`config.mk`:
```
export PLATFORM = ihp-sg13g2
export DESIGN_NAME = fixed_point_subtractor_pipelined
export DESIGN_NICKNAME = d
export VERILOG_FILES = /design/src/rtl/fixed_point_pkg.sv /design/src/rtl/fixed_point_align.sv /design/src/rtl/fixed_point_subtractor_pipelined.sv
export SDC_FILE = /design/constraint.sdc
export NUM_CORES = 1
export LEC_CHECK = 0
export ABC_AREA = 1
export BUFFER_PORTS_ARGS = -buffer_cell sg13g2_buf_2
export CORE_UTILIZATION = 53
export DETAILED_ROUTE_END_ITERATION = 16
export GPL_TIMING_DRIVEN = 1
export PLACE_DENSITY_LB_ADDON = 0.2
export SETUP_SLACK_MARGIN = 0.5
export SLEW_MARGIN = 10
export SYNTH_ARGS = -nofsm -noshare
export SYNTH_HDL_FRONTEND = slang
export SYNTH_SLANG_ARGS = --single-unit
```
`constraint.sdc`:
```
create_clock -name clk -period 1.17 [get_ports clk]
set_input_delay 0.117 -clock clk [delete_from_list [all_inputs] [get_ports clk]]
set_output_delay 0.117 -clock clk [all_outputs]
set_load 0.03 [all_outputs]
```
`src/rtl/fixed_point_pkg.sv`:
```
// fixed_point_pkg
//   Shared helpers for the fixed-point adder/subtractor family:
//   max function, derived internal widths and saturation-limit generator.
package fixed_point_pkg;

  function automatic int max_of(input int a, input int b);
    return (a > b) ? a : b;
  endfunction

  // Common integer width (sign included) after aligning two operands.
  function automatic int int_len(input int wi1, input int wi2);
    return max_of(wi1, wi2);
  endfunction

  // Common fraction width after aligning two operands.
  function automatic int frc_len(input int wf1, input int wf2);
    return max_of(wf1, wf2);
  endfunction

  // One guard bit above the aligned width makes add/sub exact.
  function automatic int full_width(input int il, input int fl);
    return il + fl + 1;
  endfunction

  // Two's-complement clamp values for a w-bit result (low w bits valid):
  // negative = 1 followed by 0s, positive = 0 followed by 1s.
  function automatic logic [63:0] sat_limit(input int w, input bit negative);
    if (negative)
      return 64'd1 << (w - 1);
    else
      return (64'd1 << (w - 1)) - 64'd1;
  endfunction

endpackage

```
`src/rtl/fixed_point_align.sv`:
```
// fixed_point_align
//   Aligns one signed fixed-point operand Q(WI).(WF) to Q(IL).(FL):
//   sign-extends the integer part and zero-pads the fraction LSBs.
// Ports:
//   din  : [WI+WF-1:0] operand in its native format
//   dout : [IL+FL-1:0] aligned operand (IL >= WI, FL >= WF)
module fixed_point_align #(
  parameter int WI = 3,
  parameter int WF = 4,
  parameter int IL = 4,
  parameter int FL = 4
) (
  input  logic [WI+WF-1:0] din,
  output logic [IL+FL-1:0] dout
);

  // Sign-extend to the full aligned width, then shift left to move the
  // binary point; the vacated LSBs are the zero-padded fraction bits.
  assign dout = (IL + FL)'($signed(din)) <<< (FL - WF);

endmodule

```
`src/rtl/fixed_point_subtractor_pipelined.sv`:
```
// fixed_point_subtractor_pipelined
//   Two-stage valid/ready pipeline computing input1 - input2 for signed
//   fixed-point operands Q(WI1).(WF1) and Q(WI2).(WF2), re-quantised to
//   Q(WIO).(WFO) with an overflow flag.
//   Optional macro FIXED_POINT_SUB_SATURATE_EN: clamp on overflow instead
//   of wrapping.
// Ports:
//   clk, reset          : rising-edge clock, async active-high reset
//   in_valid / in_ready : operand handshake
//   input1, input2      : minuend / subtrahend
//   out_valid/out_ready : result handshake
//   FixedPoint_Sub_Out  : difference, Q(WIO).(WFO)
//   overFlow            : result not representable (qualified by out_valid)
module fixed_point_subtractor_pipelined
  import fixed_point_pkg::*;
#(
  parameter int WI1 = 3,
  parameter int WF1 = 4,
  parameter int WI2 = 4,
  parameter int WF2 = 3,
  parameter int WIO = max_of(WI1, WI2) + 1,
  parameter int WFO = max_of(WF1, WF2)
) (
  input  logic                 clk,
  input  logic                 reset,
  input  logic                 in_valid,
  output logic                 in_ready,
  input  logic [WI1+WF1-1:0]   input1,
  input  logic [WI2+WF2-1:0]   input2,
  output logic                 out_valid,
  input  logic                 out_ready,
  output logic [WIO+WFO-1:0]   FixedPoint_Sub_Out,
  output logic                 overFlow
);

  localparam int IL = int_len(WI1, WI2);
  localparam int FL = frc_len(WF1, WF2);
  localparam int AL = IL + FL;
  localparam int FW = full_width(IL, FL);
  localparam int SW = IL + 1 + WFO;   // diff rescaled to WFO fraction bits
  localparam int OW = WIO + WFO;

  logic [AL-1:0]        al1, al2;
  logic signed [AL-1:0] op1_q, op2_q;
  logic                 s1_valid;
  logic                 s1_load, s2_load;
  logic signed [FW-1:0] diff;
  logic signed [SW-1:0] scaled;
  logic [OW-1:0]        res_n;
  logic                 ovf_n;

  fixed_point_align #(.WI(WI1), .WF(WF1), .IL(IL), .FL(FL)) u_align1 (
    .din (input1),
    .dout(al1)
  );

  fixed_point_align #(.WI(WI2), .WF(WF2), .IL(IL), .FL(FL)) u_align2 (
    .din (input2),
    .dout(al2)
  );

  assign s2_load  = !out_valid || out_ready;
  assign s1_load  = !s1_valid || s2_load;
  assign in_ready = s1_load;

  always_ff @(posedge clk or posedge reset) begin
    if (reset) begin
      s1_valid <= 1'b0;
      op1_q    <= '0;
      op2_q    <= '0;
    end else if (in_valid && in_ready) begin
      s1_valid <= 1'b1;
      op1_q    <= al1;
      op2_q    <= al2;
    end else if (s2_load) begin
      s1_valid <= 1'b0;
    end
  end

  assign diff = FW'(op1_q) - FW'(op2_q);

  // Fraction re-quantisation: arithmetic right shift truncates toward -inf.
  generate
    if (WFO >= FL) begin : g_frc_pad
      assign scaled = SW'(diff) <<< (WFO - FL);
    end else begin : g_frc_trunc
      logic signed [FW-1:0] shifted;
      assign shifted = diff >>> (FL - WFO);
      assign scaled  = SW'(shifted);
    end
  endgenerate

  generate
    if (OW >= SW) begin : g_int_ext
      assign res_n = OW'(scaled);
      assign ovf_n = 1'b0;
    end else begin : g_int_trunc
      // Bits above the retained sign must all match it for a faithful result.
      logic [SW-OW:0] upper;
      logic [OW-1:0]  wrapped;
      assign upper   = scaled[SW-1:OW-1];
      assign wrapped = scaled[OW-1:0];
      assign ovf_n   = !((&upper) || !(|upper));
`ifdef FIXED_POINT_SUB_SATURATE_EN
      localparam logic [OW-1:0] SAT_POS = OW'(sat_limit(OW, 1'b0));
      localparam logic [OW-1:0] SAT_NEG = OW'(sat_limit(OW, 1'b1));
      assign res_n = !ovf_n ? wrapped : (diff[FW-1] ? SAT_NEG : SAT_POS);
`else
      assign res_n = wrapped;
`endif
    end
  endgenerate

  always_ff @(posedge clk or posedge reset) begin
    if (reset) begin
      out_valid          <= 1'b0;
      FixedPoint_Sub_Out <= '0;
      overFlow           <= 1'b0;
    end else if (s2_load) begin
      out_valid <= s1_valid;
      if (s1_valid) begin
        FixedPoint_Sub_Out <= res_n;
        overFlow           <= ovf_n;
      end
    end
  end

endmodule
```
`ihp-sg13g2_excerpts/config.mk`:
```
# Excerpt of ihp-sg13g2/config.mk
# A value set with ?= is a default, which the design's own settings replace.
export DONT_USE_CELLS += \
sg13g2_lgcp_1 \
sg13g2_sighold \
sg13g2_slgcp_1 \
sg13g2_dfrbp_2
export IO_PLACER_V ?= Metal2
export IO_PLACER_H ?= Metal3
export MIN_ROUTING_LAYER    ?= Metal2
export MAX_ROUTING_LAYER    ?= Metal5
```
`ihp-sg13g2_excerpts/tech.lef`:
```
# Excerpt of ihp-sg13g2/lef/sg13g2_tech.lef
LAYER Metal2
  TYPE ROUTING ;
  DIRECTION VERTICAL ;
  PITCH 0.48 ;
  WIDTH 0.20 ;
END Metal2
LAYER Metal3
  TYPE ROUTING ;
  DIRECTION HORIZONTAL ;
  PITCH 0.42 ;
  WIDTH 0.20 ;
END Metal3
LAYER Metal4
  TYPE ROUTING ;
  DIRECTION VERTICAL ;
  PITCH 0.48 ;
  WIDTH 0.20 ;
END Metal4
LAYER Metal5
  TYPE ROUTING ;
  DIRECTION HORIZONTAL ;
  PITCH 0.42 ;
  WIDTH 0.20 ;
END Metal5
# Excerpt of ihp-sg13g2/lef/sg13g2_stdcell.lef
SITE CoreSite
  CLASS CORE ;
  SIZE 0.48 BY 3.78 ;
END CoreSite
```
`ihp-sg13g2_excerpts/setRC.tcl`:
```
# Excerpt of ihp-sg13g2/setRC.tcl
# kohm/um and pF/um, for estimates until the routed wires are extracted.
set_layer_rc -layer Metal2 -resistance 2.53519E-03 -capacitance 1.69121E-04
set_layer_rc -layer Metal3 -resistance 1.54329E-03 -capacitance 1.82832E-04
set_layer_rc -layer Metal4 -resistance 6.31424E-04 -capacitance 1.66454E-04
set_layer_rc -layer Metal5 -resistance 6.84051E-04 -capacitance 8.57431E-05
set_wire_rc -signal -resistance 2.07259E-03 -capacitance 1.73072E-04
set_wire_rc -clock -resistance 2.48603E-03 -capacitance 1.44812E-04
```
`ihp-sg13g2_excerpts/cells.lib`:
```
/* Excerpt of the cell library that the flow read, with its values unchanged. It holds, for a
   selection of cell families, the type with the most instances after synthesis of run 1. Some cells
   of the worst setup path after synthesis of run 1 are included. Delay tables are given for some
   arcs of that path, cut to the rows and columns near its slews and loads. Where several tables fit
   an arc's edges, the slowest sets its delay; tables that set no delay on this path are left out.
   Everything else is left out. */
/* ihp-sg13g2/lib/sg13g2_stdcell_typ_1p20V_25C.lib */
library (sg13g2_stdcell_typ_1p20V_25C) {
  delay_model : table_lookup;
  capacitive_load_unit (1,pf);
  leakage_power_unit : "1pW";
  time_unit : "1ns";
  voltage_unit : "1V";
  nom_temperature : 25;
  nom_voltage : 1.2;
  operating_conditions (sg13g2_stdcell_typ_1p20V_25C) {
    process : 1;
    temperature : 25;
    voltage : 1.2;
  }
  lu_table_template (TIMING_DELAY_7x7ds1) {
    variable_1 : input_net_transition;
    variable_2 : total_output_net_capacitance;
  }
  cell (sg13g2_a21oi_1) {
    area : 9.072;
    cell_leakage_power : 114.477;
    pin (Y) {
      direction : "output";
      function : "!((A1*A2)+B1)";
    }
    pin (A1) {
      direction : "input";
      capacitance : 0.00301392;
    }
    pin (A2) {
      direction : "input";
      capacitance : 0.00304949;
    }
    pin (B1) {
      direction : "input";
      capacitance : 0.00287829;
    }
  }
  cell (sg13g2_buf_1) {
    area : 7.2576;
    pin (X) {
      direction : "output";
      function : "A";
      timing () {
        related_pin : "A";
        timing_sense : positive_unate;
        timing_type : combinational;
        cell_rise (TIMING_DELAY_7x7ds1) {
          index_1 ("0.0966, 0.174, 0.3294");
          index_2 ("0.0234, 0.039, 0.0648");
          values ( \
            "0.149228, 0.192875, 0.26469", \
            "0.170779, 0.214343, 0.286279", \
            "0.202704, 0.246186, 0.317797" \
          );
        }
      }
    }
    pin (A) {
      direction : "input";
      capacitance : 0.00226339;
    }
  }
  cell (sg13g2_dfrbpq_1) {
    area : 48.9888;
    cell_leakage_power : 510.516;
    pin (Q) {
      direction : "output";
      function : "IQ";
      timing () {
        related_pin : "CLK";
        timing_sense : non_unate;
        timing_type : rising_edge;
        cell_rise (TIMING_DELAY_7x7ds1) {
          index_1 ("0.0186, 0.0966");
          index_2 ("0.039, 0.0648");
          values ( \
            "0.264872, 0.336742", \
            "0.303134, 0.374646" \
          );
        }
      }
    }
    pin (CLK) {
      direction : "input";
      capacitance : 0.00276968;
    }
    pin (D) {
      direction : "input";
      capacitance : 0.00141962;
    }
    pin (RESET_B) {
      direction : "input";
      capacitance : 0.00508666;
    }
    ff (IQ,IQN) {
      clear : "RESET_B'";
      clocked_on : "CLK";
      next_state : "D";
    }
  }
  cell (sg13g2_mux2_1) {
    area : 18.144;
    pin (X) {
      direction : "output";
      function : "(!S*A0)+(S*A1)";
      timing () {
        related_pin : "S";
        timing_sense : negative_unate;
        timing_type : combinational;
        when : "(A0 * !A1)";
        cell_fall (TIMING_DELAY_7x7ds1) {
          index_1 ("0.174, 0.3294");
          index_2 ("0.001, 0.0234");
          values ( \
            "0.193266, 0.259153", \
            "0.223782, 0.289763" \
          );
        }
      }
    }
    pin (A0) {
      direction : "input";
      capacitance : 0.00278055;
    }
    pin (A1) {
      direction : "input";
      capacitance : 0.00288461;
    }
    pin (S) {
      direction : "input";
      capacitance : 0.00505031;
    }
  }
  cell (sg13g2_nand2_1) {
    area : 7.2576;
    pin (Y) {
      direction : "output";
      function : "!(A*B)";
      timing () {
        related_pin : "A";
        timing_sense : negative_unate;
        timing_type : combinational;
        cell_rise (TIMING_DELAY_7x7ds1) {
          index_1 ("0.174, 0.3294");
          index_2 ("0.001, 0.0234");
          values ( \
            "0.0541793, 0.163308", \
            "0.0673349, 0.215685" \
          );
        }
      }
    }
    pin (A) {
      direction : "input";
      capacitance : 0.00288593;
    }
    pin (B) {
      direction : "input";
      capacitance : 0.00297812;
    }
  }
  cell (sg13g2_nor2_1) {
    area : 7.2576;
    cell_leakage_power : 82.9235;
    pin (Y) {
      direction : "output";
      function : "!(A+B)";
    }
    pin (A) {
      direction : "input";
      capacitance : 0.00304068;
    }
    pin (B) {
      direction : "input";
      capacitance : 0.00291906;
    }
  }
}
```
* Word level (Yosys, flattened, before mapping)
Index checks and enable logic that the tools add are counted.
Storage, ports and cells: bits in registers 25, input port bits 18, output and inout bits 12, logic and storage cells 15
Cells by class: add/sub/neg operators 1, multiplexer cells 2, reduce and logical (&&, ||, !) cells 7
Operators with widths (count):
- $sub 7x8->9 | 1
- $logic_not 1->1 | 2
- $logic_or 1x1->1 | 2
- $mux 1 | 2
- $reduce_and 2->1 | 1
- $reduce_bool 2->1 | 1
- $logic_and 1x1->1 | 1

* Logic depth before layout (Yosys ltp)
Gate-level depths: netlist of run 1.
depth after elaboration 5, gate-level depth with buffers 14

* Modules after synthesis
Synthesis of run 1 repeated with hierarchy kept, for this count alone.
Second synthesis, totals: cells, all modules 141, area total of the unflattened synthesis 2465.7 µm²
By module, submodules not included:
- fixed_point_subtractor_pipelined | instances 1, cells each 124, area an instance 2342.4 µm²
- fixed_point_align (u_align2) | instances 1, cells each 9, area an instance 65.3 µm²
- fixed_point_align (u_align1) | instances 1, cells each 8, area an instance 58.1 µm²

* Worst setup path after synthesis of run 1
Ideal clock, no wire load.
kind register to register, from reg out_valid, to reg op1_q[1], library setup time 0.122 ns, arrival 1.112 ns, slack -0.063 ns, cell stages (with the launch flop) 5, period minus slack after synthesis 1.233 ns, path through dfrbpq_1 -> nand3_1 -> nand2_1 -> buf_1 -> mux2_1
Between the ends: longest elaborated chain between the ends 4
Ends and longest elaborated chain:
- start, declared | line fixed_point_subtractor_pipelined.sv:30 | output logic out_valid,
- start signal, assigned | line fixed_point_subtractor_pipelined.sv:120 | out_valid <= s1_valid;
- $logic_not 1->1 | line fixed_point_subtractor_pipelined.sv:62 | assign s2_load = !out_valid || out_ready;
- $logic_or 1x1->1 | line fixed_point_subtractor_pipelined.sv:62
- $logic_or 1x1->1 | line fixed_point_subtractor_pipelined.sv:63 | assign s1_load = !s1_valid || s2_load;
- via in_ready | line fixed_point_subtractor_pipelined.sv:27 | output logic in_ready,
- $logic_and 1x1->1 | line fixed_point_subtractor_pipelined.sv:71 | end else if (in_valid && in_ready) begin
- end signal, assigned | line fixed_point_subtractor_pipelined.sv:73 | op1_q <= al1;
- end, declared | line fixed_point_subtractor_pipelined.sv:44 | logic signed [AL-1:0] op1_q, op2_q;
The timed path passes the listed nets, and every way through them passes these cells. A chain may end at the register's enable or synchronous reset.

* Final worst setup path of run 1
from reg op2_q[1], to reg FixedPoint_Sub_Out[7]
Between the ends: longest elaborated chain between the ends 1
Ends and longest elaborated chain:
- start, declared | line fixed_point_subtractor_pipelined.sv:44
- start signal, assigned | line fixed_point_subtractor_pipelined.sv:74 | op2_q <= al2;
- $sub 7x8->9 | line fixed_point_subtractor_pipelined.sv:80 | assign diff = FW'(op1_q) - FW'(op2_q);
- end signal, assigned | line fixed_point_subtractor_pipelined.sv:122 | FixedPoint_Sub_Out <= res_n;
- end, declared | line fixed_point_subtractor_pipelined.sv:32 | output logic [WIO+WFO-1:0] FixedPoint_Sub_Out,
No other way between the ends.

* Use of the excerpt's cells after synthesis of run 1
Cells by type:
- dfrbpq_1 | count 25, area of all instances 1224.7 µm²
- a21oi_1 | count 15, area of all instances 136.1 µm²
- nor2_1 | count 12, area of all instances 87.1 µm²
- mux2_1 | count 8, area of all instances 145.2 µm²
- nand2_1 | count 7, area of all instances 50.8 µm²
- buf_1 | count 4, area of all instances 29.0 µm²
- other types (14) | count 46, area of all instances 468.1 µm²
- total | count 117, area of all instances 2141.0 µm²

* Cell delays on the worst setup path before layout of run 1
Ideal clock, no wire load.
Start of the path: kind register to register, clock arrival at the launching flip-flop 0.0000 ns
Arcs:
- dfrbpq_1 | pins CLK->Q, edge in and out rise->rise, input transition 0.0000 ns, output load 0.0391 pF, cell delay 0.2559 ns
- nand3_1 | pins B->Y, edge in and out rise->fall, input transition 0.1658 ns, output load 0.0357 pF, cell delay 0.3262 ns
- nand2_1 | pins A->Y, edge in and out fall->rise, input transition 0.3132 ns, output load 0.0097 pF, cell delay 0.1219 ns
- buf_1 | pins A->X, edge in and out rise->rise, input transition 0.1016 ns, output load 0.0446 pF, cell delay 0.2100 ns
- mux2_1 | pins S->X, edge in and out rise->fall, input transition 0.1896 ns, output load 0.0014 pF, cell delay 0.1976 ns
At the end point: arrival 1.1116 ns, required time 1.0481 ns, slack -0.0635 ns

==> insert_results.sql, run 1 <==
INSERT INTO impl_metrics (metric_group, metric, value, unit) VALUES
('critical_path', 'worst_path_required_time', '1.26', 'ns'),
('layout', 'final_area', '2990', 'sq um'),
('synthesis', 'netlist-cell-type-count', '20', ''),
('clock_network', 'numCtsBuffers', '5', ''),
('routing', 'metal2Wirelength', '2220', 'microns'),
('critical_path', 'ff2ff_path_depth', '14', ''),
('layout', 'drive_above_1_share', '46.6', '%'),
('layout', 'area.growth.synth_to_final', '39.7', '%'),
('synthesis', 'mappedNetlistNets', '135', ''),
('pwr', 'power_density', '878', 'nW/um^2'),
('status', 'run_status', 'finished clean', ''),
('timing', 'hold_viol', '0', ''),
('timing', 'worst_hold_margin', '0.0762', 'ns'),
('routing', 'drt_pass1_iterations', '4', ''),
('layout', 'mostFrequentLayoutCells', '25 x buf_2, 17 x buf_1, 16 x dfrbpq_1', ''),
('critical_path', 'reg2reg_slack', '0.1', 'ns'),
('critical_path', 'setup.worst_path.class', 'reg -> reg', ''),
('layout', 'fin_nets', '193', ''),
('clock_network', 'cts_buffer_depth', '2', ''),
('critical_path', 'r2r_start', 'op2_q[1]$_DFFE_PP0P_', ''),
('timing', 'timing_max_transition_violations_final', '0', ''),
('routing', 'route.vias.total', '923', ''),
('critical_path', 'timing.critical_path.from_type', 'flip-flop', ''),
('global_route', 'grtUsageTotal', '5.47', '%'),
('pwr', 'peakVddDrop', '8.09', 'mV'),
('routing', 'routed_via_count_divided_by_cell_count', '5.24', ''),
('routing', 'routed-wl-metal4', '25', 'microns'),
('clock_network', 'tritoncts_clock_tree', 'built', ''),
('die', 'die_y', '98.6', 'microns'),
('global_route', 'grt_max_degree', '9', ''),
('critical_path', 'crit_buf_inv', '1', ''),
('die', 'core.rowCount', '16', ''),
('worst_hold_path', 'timing.hold.worst_path_depth', '3', ''),
('synthesis', 'yosysWarnings', '1', ''),
('clock_network', 'cts_sinks', '25', ''),
('synthesis', 'post_synth_instance_area', '2140', 'sq um'),
('routing', 'final_antenna_net_count', '0', ''),
('synthesis', 'synth_area_per_cell', '18.3', 'sq um'),
('routing', 'wirelength', '3780', 'microns'),
('global_route', 'overflow', '0', ''),
('synthesis', 'ys_top_cells_by_area', 'dfrbpq_1 57%, mux2_1 6.8%, xnor2_1 6.8%', ''),
('die', 'floorplan.initialDensity', '56.3', '%'),
('pwr', 'power_frac_comb', '32.5', '%'),
('worst_hold_path', 'worst_hold_startpoint', 'input2[0]', ''),
('timing', 'fin_tns_setup', '0', 'ns'),
('die', 'die-area', '9710', 'sq um'),
('pwr', 'net_switching_power_figure', '675', 'uW'),
('timing', 'final-setup-viol-count', '0', ''),
('clock_network', 'later_pin_clock_latency_in_the_skew_report', '0.20', 'ns'),
('global_route', 'grt_antenna_before_repair', '0', ''),
('timing', 'fin_skew', '0.00550', 'ns'),
('timing', 'max_freq', '930', 'MHz'),
('layout', 'nFillCells', '138', ''),
('pwr', 'clock_power_share', '10.3', '%'),
('layout', 'layout.cells.most_common', 'buf_2', ''),
('pwr', 'switching_share', '25.7', '%'),
('synthesis', 'post-synth-top-area-cell', 'dfrbpq_1', ''),
('die', 'die_x', '98.6', 'microns'),
('placed_design', 'place_area', '2440', 'sq um'),
('worst_hold_path', 'class_of_the_tightest_hold_or_removal_check', 'in -> reg', ''),
('die', 'tapcell.inserted', '0', ''),
('timing', 'rsz0062_at_grt', 'yes', ''),
('critical_path', 'worstPathCellList', 'inv_4 > nor2_2 > o21ai_1 > nand2_1 > nand2_2 > nand2_2 > nand2_2 > nand2_2 > nand2_2 > nand2_2 > nand3_1 > nand2_2 > nor2b_2 > nor2b_2', ''),
('placed_design', 'count_of_input_and_output_buffers', '28', ''),
('synthesis', 'synthCells', '117', ''),
('clock_network', 'root_buffer', 'buf_2', ''),
('layout', 'antenna_cells', '0', ''),
('placed_design', 'dp.final_hpwl', '2650', 'microns'),
('pwr', 'p_int', '1.95', 'mW'),
('critical_path', 'worst_r2r_endpoint', 'FixedPoint_Sub_Out[7]$_DFFE_PP0P_', ''),
('timing', 'final_min_period_over_clock_period', '91.9', '%');
==> registers in the layout (all words and copies together), names as in the netlist <==
name,count
FixedPoint_Sub_Out,9
op2_q,7
out_valid,1
op1_q,7
s1_valid,1
==> synth_stat cells, drive strengths merged <==
cell type and count:
a21o 1, a21oi 15, a22oi 1, buf 4, dfrbpq 25, inv 12
mux2 8, nand2 14, nand2b 5, nand3 2, nor2 14, nor2b 2
o21ai 3, tielo 1, xnor2 10
==> worst min-delay path, stage by stage <==
cell	delay [ns]
buf_2	0.06
nor2_2	0.05
a21oi_1	0.03
==> final cells by class <==
| cell class | count | area share, % |
|---|---|---|
| clock buffers | 5 | 1.52 |
| flip-flops and latches | 25 | 41.5 |
| tie cells | 1 | 0.243 |
| repair buffers | 55 | 24.7 |
| clock inverters | 3 | 0.546 |
| inverters | 12 | 2.61 |
| multi-input cells | 75 | 28.9 |
==> how the worst max path moves through the flow <==
stage / to / depth (start not counted) / startpoint / slack, ns
global route: FixedPoint_Sub_Out[7]$_DFFE_PP0P_ / 14 / op2_q[1]$_DFFE_PP0P_ / -0.02
CTS: FixedPoint_Sub_Out[7]$_DFFE_PP0P_ / 14 / op2_q[1]$_DFFE_PP0P_ / 0.09
finish: FixedPoint_Sub_Out[7]$_DFFE_PP0P_ / 14 / op2_q[1]$_DFFE_PP0P_ / 0.1
detailed placement: FixedPoint_Sub_Out[7]$_DFFE_PP0P_ / 14 / op2_q[1]$_DFFE_PP0P_ / 0.07
global placement: FixedPoint_Sub_Out[7]$_DFFE_PP0P_ / 14 / op2_q[1]$_DFFE_PP0P_ / 0.1
floorplan: FixedPoint_Sub_Out[7]$_DFFE_PP0P_ / 14 / op2_q[1]$_DFFE_PP0P_ / 0.15
==> repair_timing <==
item                                    in CTS  in global routing
setup buffers                               15                  3
endpoints found under the setup margin      24                 33
pin swaps                                    8                  6
resized for setup                           15                 38
==> cell families (layout without fill, tap and decap cells) <==
kind of cell              Yosys count  count (layout)  synth area share (%)
and+or+nand+nor                    37              37                  15.4
xor gates and xnor gates           10              10                  6.78
AOI/OAI and AO/OA                  20              20                  8.73
muxes                               8               8                  6.78
buffers and inverters              16              75                  4.75
DFF                                25              25                  57.2
other                               1               1                 0.339
==> metrics by stage <==
stage / std cells / total power [mW] / setup WS, ns / utilization (%)
2_1_floorplan: 117 / 1.93 / 0.154 / -
3_3_place_gp: 150 / 2.10 / 0.0981 / 64.3
3_5_place_dp: 150 / 2.12 / 0.0733 / 64.3
4_1_cts: 173 / 2.44 / 0.0886 / 70.9
5_1_grt: 176 / 2.75 / -0.0215 / 78.7
6_report: 176 / 2.63 / 0.0950 / 78.7
==> power groups by stage <==
stage / sequential, mW / clock [mW] / combinational (mW)
floorplan: 1.60 / 0 / 0.328
global placement: 1.49 / 0 / 0.615
detailed placement: 1.50 / 0 / 0.627
CTS: 1.47 / 0.270 / 0.693
global route: 1.52 / 0.309 / 0.927
finish: 1.50 / 0.271 / 0.854
==> per-layer routing <==
metal	share of wire, %	GRT usage [%]	vias up
Metal5	0	0	-
Metal4	0.66	0	0
Metal3	41	8.51	4
Metal2	59	14.1	410
Metal1	-	-	509
Note: power is estimated with default switching activity, not from simulation.
==> inputs of run 2 (changes only) <==
--- a/config.mk
+++ b/config.mk
@@ -7,7 +7,7 @@
 export LEC_CHECK = 0
 export ABC_AREA = 1
 export BUFFER_PORTS_ARGS = -buffer_cell sg13g2_buf_2
-export CORE_UTILIZATION = 53
+export CORE_UTILIZATION = 35
 export DETAILED_ROUTE_END_ITERATION = 16
 export GPL_TIMING_DRIVEN = 1
 export PLACE_DENSITY_LB_ADDON = 0.2
@@ -15,4 +15,5 @@
 export SLEW_MARGIN = 10
 export SYNTH_ARGS = -nofsm -noshare
 export SYNTH_HDL_FRONTEND = slang
+export SYNTH_HIERARCHICAL = 1
 export SYNTH_SLANG_ARGS = --single-unit
==> run 2 against run 1 <==
Synthesized area increased by 15%; sequential share of layout area rose by 0.21 points; flip-flop and latch count is 2 higher; critical endpoint is now FixedPoint_Sub_Out[3]$_DFFE_PP0P_; highest routed layer is now Metal3; register-to-register slack lost 0.08 ns; setup slack lost 0.076 ns.
==> insert_results.sql, run 2 <==
INSERT INTO impl_metrics (metric_group, metric, value, unit) VALUES
('synthesis', 'post-synth-top-area-cell', 'dfrbpq_1', ''),
('critical_path', 'crit_buf_inv', '7', ''),
('layout', 'layout.cells.most_common', 'buf_1', ''),
('worst_hold_path', 'class_of_the_tightest_hold_or_removal_check', 'in -> reg', ''),
('placed_design', 'dp.final_hpwl', '2930', 'microns'),
('critical_path', 'slowest_stage', 'dfrbpq_2', ''),
('critical_path', 'crit_path_end_kind', 'flip-flop', ''),
('flow_run', 'max_cap_violations', '0', ''),
('timing', 'final_min_period_over_clock_period', '98.4', '%'),
('clock_network', 'numCtsBuffers', '5', ''),
('timing', 'final-setup-viol-count', '0', ''),
('clock_network', 'cts.hold.buffers_added', '0', ''),
('pwr', 'leakagePower', '234', 'nW'),
('synthesis', 'synthCells', '141', ''),
('layout', 'max_flop_register', 'FixedPoint_Sub_Out', ''),
('synthesis', 'ys_ff_latch', '27', ''),
('critical_path', 'arr_time_crit_path', '1.23', 'ns'),
('routing', 'drt-initial-drc-count', '15', ''),
('synthesis', 'yosysWarnings', '5', ''),
('routing', 'drc_errors', '0', ''),
('clock_network', 'cts_sinks', '27', ''),
('routing', 'routed_via_count_divided_by_cell_count', '4.94', ''),
('synthesis', 'synthDominantCellAreaShare', '53.6', '%'),
('routing', 'route.vias.total', '974', ''),
('critical_path', 'critical_path_cell_count', '13', ''),
('layout', 'area.growth.synth_to_final', '30.1', '%'),
('pwr', 'power_density', '893', 'nW/um^2'),
('die', 'die-area', '14100', 'sq um'),
('global_route', 'grtUsageTotal', '4.32', '%'),
('global_route', 'first_global_vias', '1051', ''),
('synthesis', 'synth.most_common_cell', 'dfrbpq_1', ''),
('timing', 'max_freq', '869', 'MHz'),
('timing', 'min_period', '1.15', 'ns'),
('critical_path', 'worstPathCellList', 'inv_4 > nor2_2 > o21ai_1 > nand2_1 > nand2_2 > buf_1 > buf_2 > buf_1 > buf_1 > buf_1 > buf_1 > xnor2_1 > a21oi_1', ''),
('pwr', 'peakVddDrop', '4.68', 'mV'),
('timing', 'fin_tns_setup', '0', 'ns'),
('layout', 'fin_nets', '215', ''),
('timing', 'timing_max_transition_violations_final', '0', ''),
('timing', 'postLayoutSetupSlackWorst', '0.0187', 'ns'),
('die', 'die_x', '119', 'microns'),
('routing', 'post_drt_wl_per_cell', '20.6', 'microns'),
('global_route', 'grt_antenna_before_repair', '0', ''),
('timing', 'hold_viol', '0', ''),
('synthesis', 'netlist-cell-type-count', '21', ''),
('critical_path', 'worst_path_required_time', '1.24', 'ns'),
('timing', 'fin_skew', '0.00831', 'ns'),
('die', 'num_io_pins', '30', ''),
('worst_hold_path', 'timing.hold.worst_path_depth', '3', ''),
('clock_network', 'later_pin_clock_latency_in_the_skew_report', '0.19', 'ns'),
('synthesis', 'synth.top_cells.by_count', '27 x dfrbpq_1, 20 x buf_1, 13 x a21oi_1, 12 x xnor2_1', ''),
('clock_network', 'tritoncts_clock_tree', 'built', ''),
('die', 'core.rowCount', '21', ''),
('die', 'die_y', '119', 'microns'),
('layout', 'largest_register_ff_count', '9', ''),
('synthesis', 'ys_top_cells_by_area', 'dfrbpq_1 54%, mux2_1 8.1%, xnor2_1 7.1%', ''),
('placed_design', 'count_of_input_and_output_buffers', '28', ''),
('status', 'run_status', 'finished clean', ''),
('timing', 'rsz0062_at_grt', 'yes', ''),
('synthesis', 'synth_area_per_cell', '17.5', 'sq um'),
('routing', 'wirelength', '4070', 'microns'),
('critical_path', 'cp_top_family', 'buffers and inverters', ''),
('routing', 'final_antenna_net_count', '0', ''),
('global_route', 'grt_pass1_wl', '6680', 'microns'),
('synthesis', 'synth-main-ff-cell', 'dfrbpq_1', ''),
('layout', 'mostFrequentLayoutCells', '32 x buf_1, 27 x buf_2, 19 x dfrbpq_1, 12 x xnor2_1', ''),
('critical_path', 'ff2ff_path_depth', '13', ''),
('clock_network', 'cts.clk_slew.worst_paths', '0.05', 'ns'),
('clock_network', 'cts-htree-levels', '2', ''),
('routing', 'drt_pass1_iterations', '4', ''),
('layout', 'reg_top3', 'FixedPoint_Sub_Out: 9 flops, op1_q: 8 flops, op2_q: 8 flops', ''),
('critical_path', 'timing.critical_path.slowest_cell_delay', '0.20', 'ns'),
('synthesis', 'post_synth_instance_area', '2470', 'sq um'),
('critical_path', 'timing.critical_path.from_type', 'flip-flop', ''),
('layout', 'drive_above_1_share', '41.1', '%'),
('die', 'tapcell.inserted', '0', ''),
('critical_path', 'setup.worst_path.class', 'reg -> reg', ''),
('synthesis', 'mappedNetlistNets', '159', ''),
('die', 'floorplan.initialDensity', '37.2', '%'),
('timing', 'timing_worst_slew_pin_value', '0.225', 'ns'),
('global_route', 'grt_max_degree', '9', ''),
('critical_path', 'timing.critical_path.fanout_max', '3', ''),
('clock_network', 'cts_buffer_depth', '2', ''),
('synthesis', 'seq_area_frac_synth', '53.6', '%'),
('layout', 'antenna_cells', '0', ''),
('critical_path', 'critPathMostFrequentCell', 'buf_1', ''),
('die', 'floorplan.core_area', '6630', 'sq um'),
('clock_network', 'root_buffer', 'buf_4', ''),
('placed_design', 'gp_congestion', '0.473', ''),
('timing', 'fanout_violations', '0', ''),
('timing', 'timing.slew.headroom', '91.0', '%'),
('placed_design', 'preCtsSetupSlack', '0.00336', 'ns'),
('global_route', 'overflow', '0', '');
[run 2: cell count changes after synthesis, sizes merged, moves of 2 or more]
cell and delta:
o21ai -2, xnor2 +2, mux2 +3, dfrbpq +2, buf +16, nand2 +3
[run 2: routing by layer]
layer	share of wire [%]	wire length [microns]	GRT usage [%]	vias to the layer above
Metal5	0	0	0	-
Metal4	0	0	0	0
Metal3	39	1580	6.10	0
Metal2	61	2480	11.9	412
Metal1	-	-	-	562
[run 2: kinds of logic after synthesis]
kind of cell	share of synthesized area (%)
mux	8.09
flops	53.6
other cells	0.589
compound gates	7.21
xor+xnor	7.06
simple gates	14.6
buf+inv	8.76
[run 2: timing repair]
| action | in CTS | in global routing |
|---|---|---|
| gates resized for setup | 18 | 20 |
| setup buffers | 25 | 7 |
| pin swaps | 7 | 7 |
| hold endpoints to repair | 0 | 0 |
| cloned | 0 | 0 |
| endpoints found under the setup margin | 27 | 30 |
[run 2: tightest hold or removal path: cells and delay by family]
kind,cells,cell delay (ns)
AOI/OAI and AO/OA,1,0.03
and+or+nand+nor,1,0.05
buffers and inverters,1,0.06
[run 2: power by group]
| part | switching, mW | total [mW] | internal (mW) |
|---|---|---|---|
| Clock | 0.190 | 0.360 | 0.170 |
| Sequential | 0.0882 | 1.62 | 1.53 |
| Combinational | 0.436 | 0.889 | 0.453 |
| Total | 0.713 | 2.87 | 2.15 |
[run 2: final cells by class]
cell class	count	area [sq um]
multi-input cells	81	960
inverters	11	78.0
fillers	395	3420
clock inverters	1	5.44
flip-flops and latches	27	1340
tie cells	2	14.5
repair buffers	69	733
clock buffers	6	79.8
[run 2: path summary, 6_finish.rpt]
path | from | to | slack [ns]
setup / recovery | op2_q[1]$_DFFE_PP0P_ | FixedPoint_Sub_Out[3]$_DFFE_PP0P_ | 0.02
hold / removal | input2[0] | op2_q[1]$_DFFE_PP0P_ | 0.1
setup reg to reg | op2_q[1]$_DFFE_PP0P_ | FixedPoint_Sub_Out[3]$_DFFE_PP0P_ | 0.02
hold reg to reg | FixedPoint_Sub_Out[8]$_DFFE_PP0P_ | FixedPoint_Sub_Out[8]$_DFFE_PP0P_ | 0.30
max in group asynchronous | reset | FixedPoint_Sub_Out[7]$_DFFE_PP0P_ | 0.69
min in group asynchronous | reset | FixedPoint_Sub_Out[4]$_DFFE_PP0P_ | 0.17
[run 2: through the flow]
stage | hold WS, ns | util (%) | power [mW] | instances | cell area (sq um)
final | 0.0953 | 48.4 | 2.87 | 197 | 3210
after global routing | 0.0912 | 48.4 | 3.03 | 197 | 3210
after CTS | 0.0853 | 45.8 | 2.80 | 190 | 3040
after detailed placement | 0.288 | 40.3 | 2.33 | 158 | 2670
after global placement | 0.280 | 40.3 | 2.32 | 158 | 2670
after floorplan | 0.275 | - | 2.13 | 141 | 2530
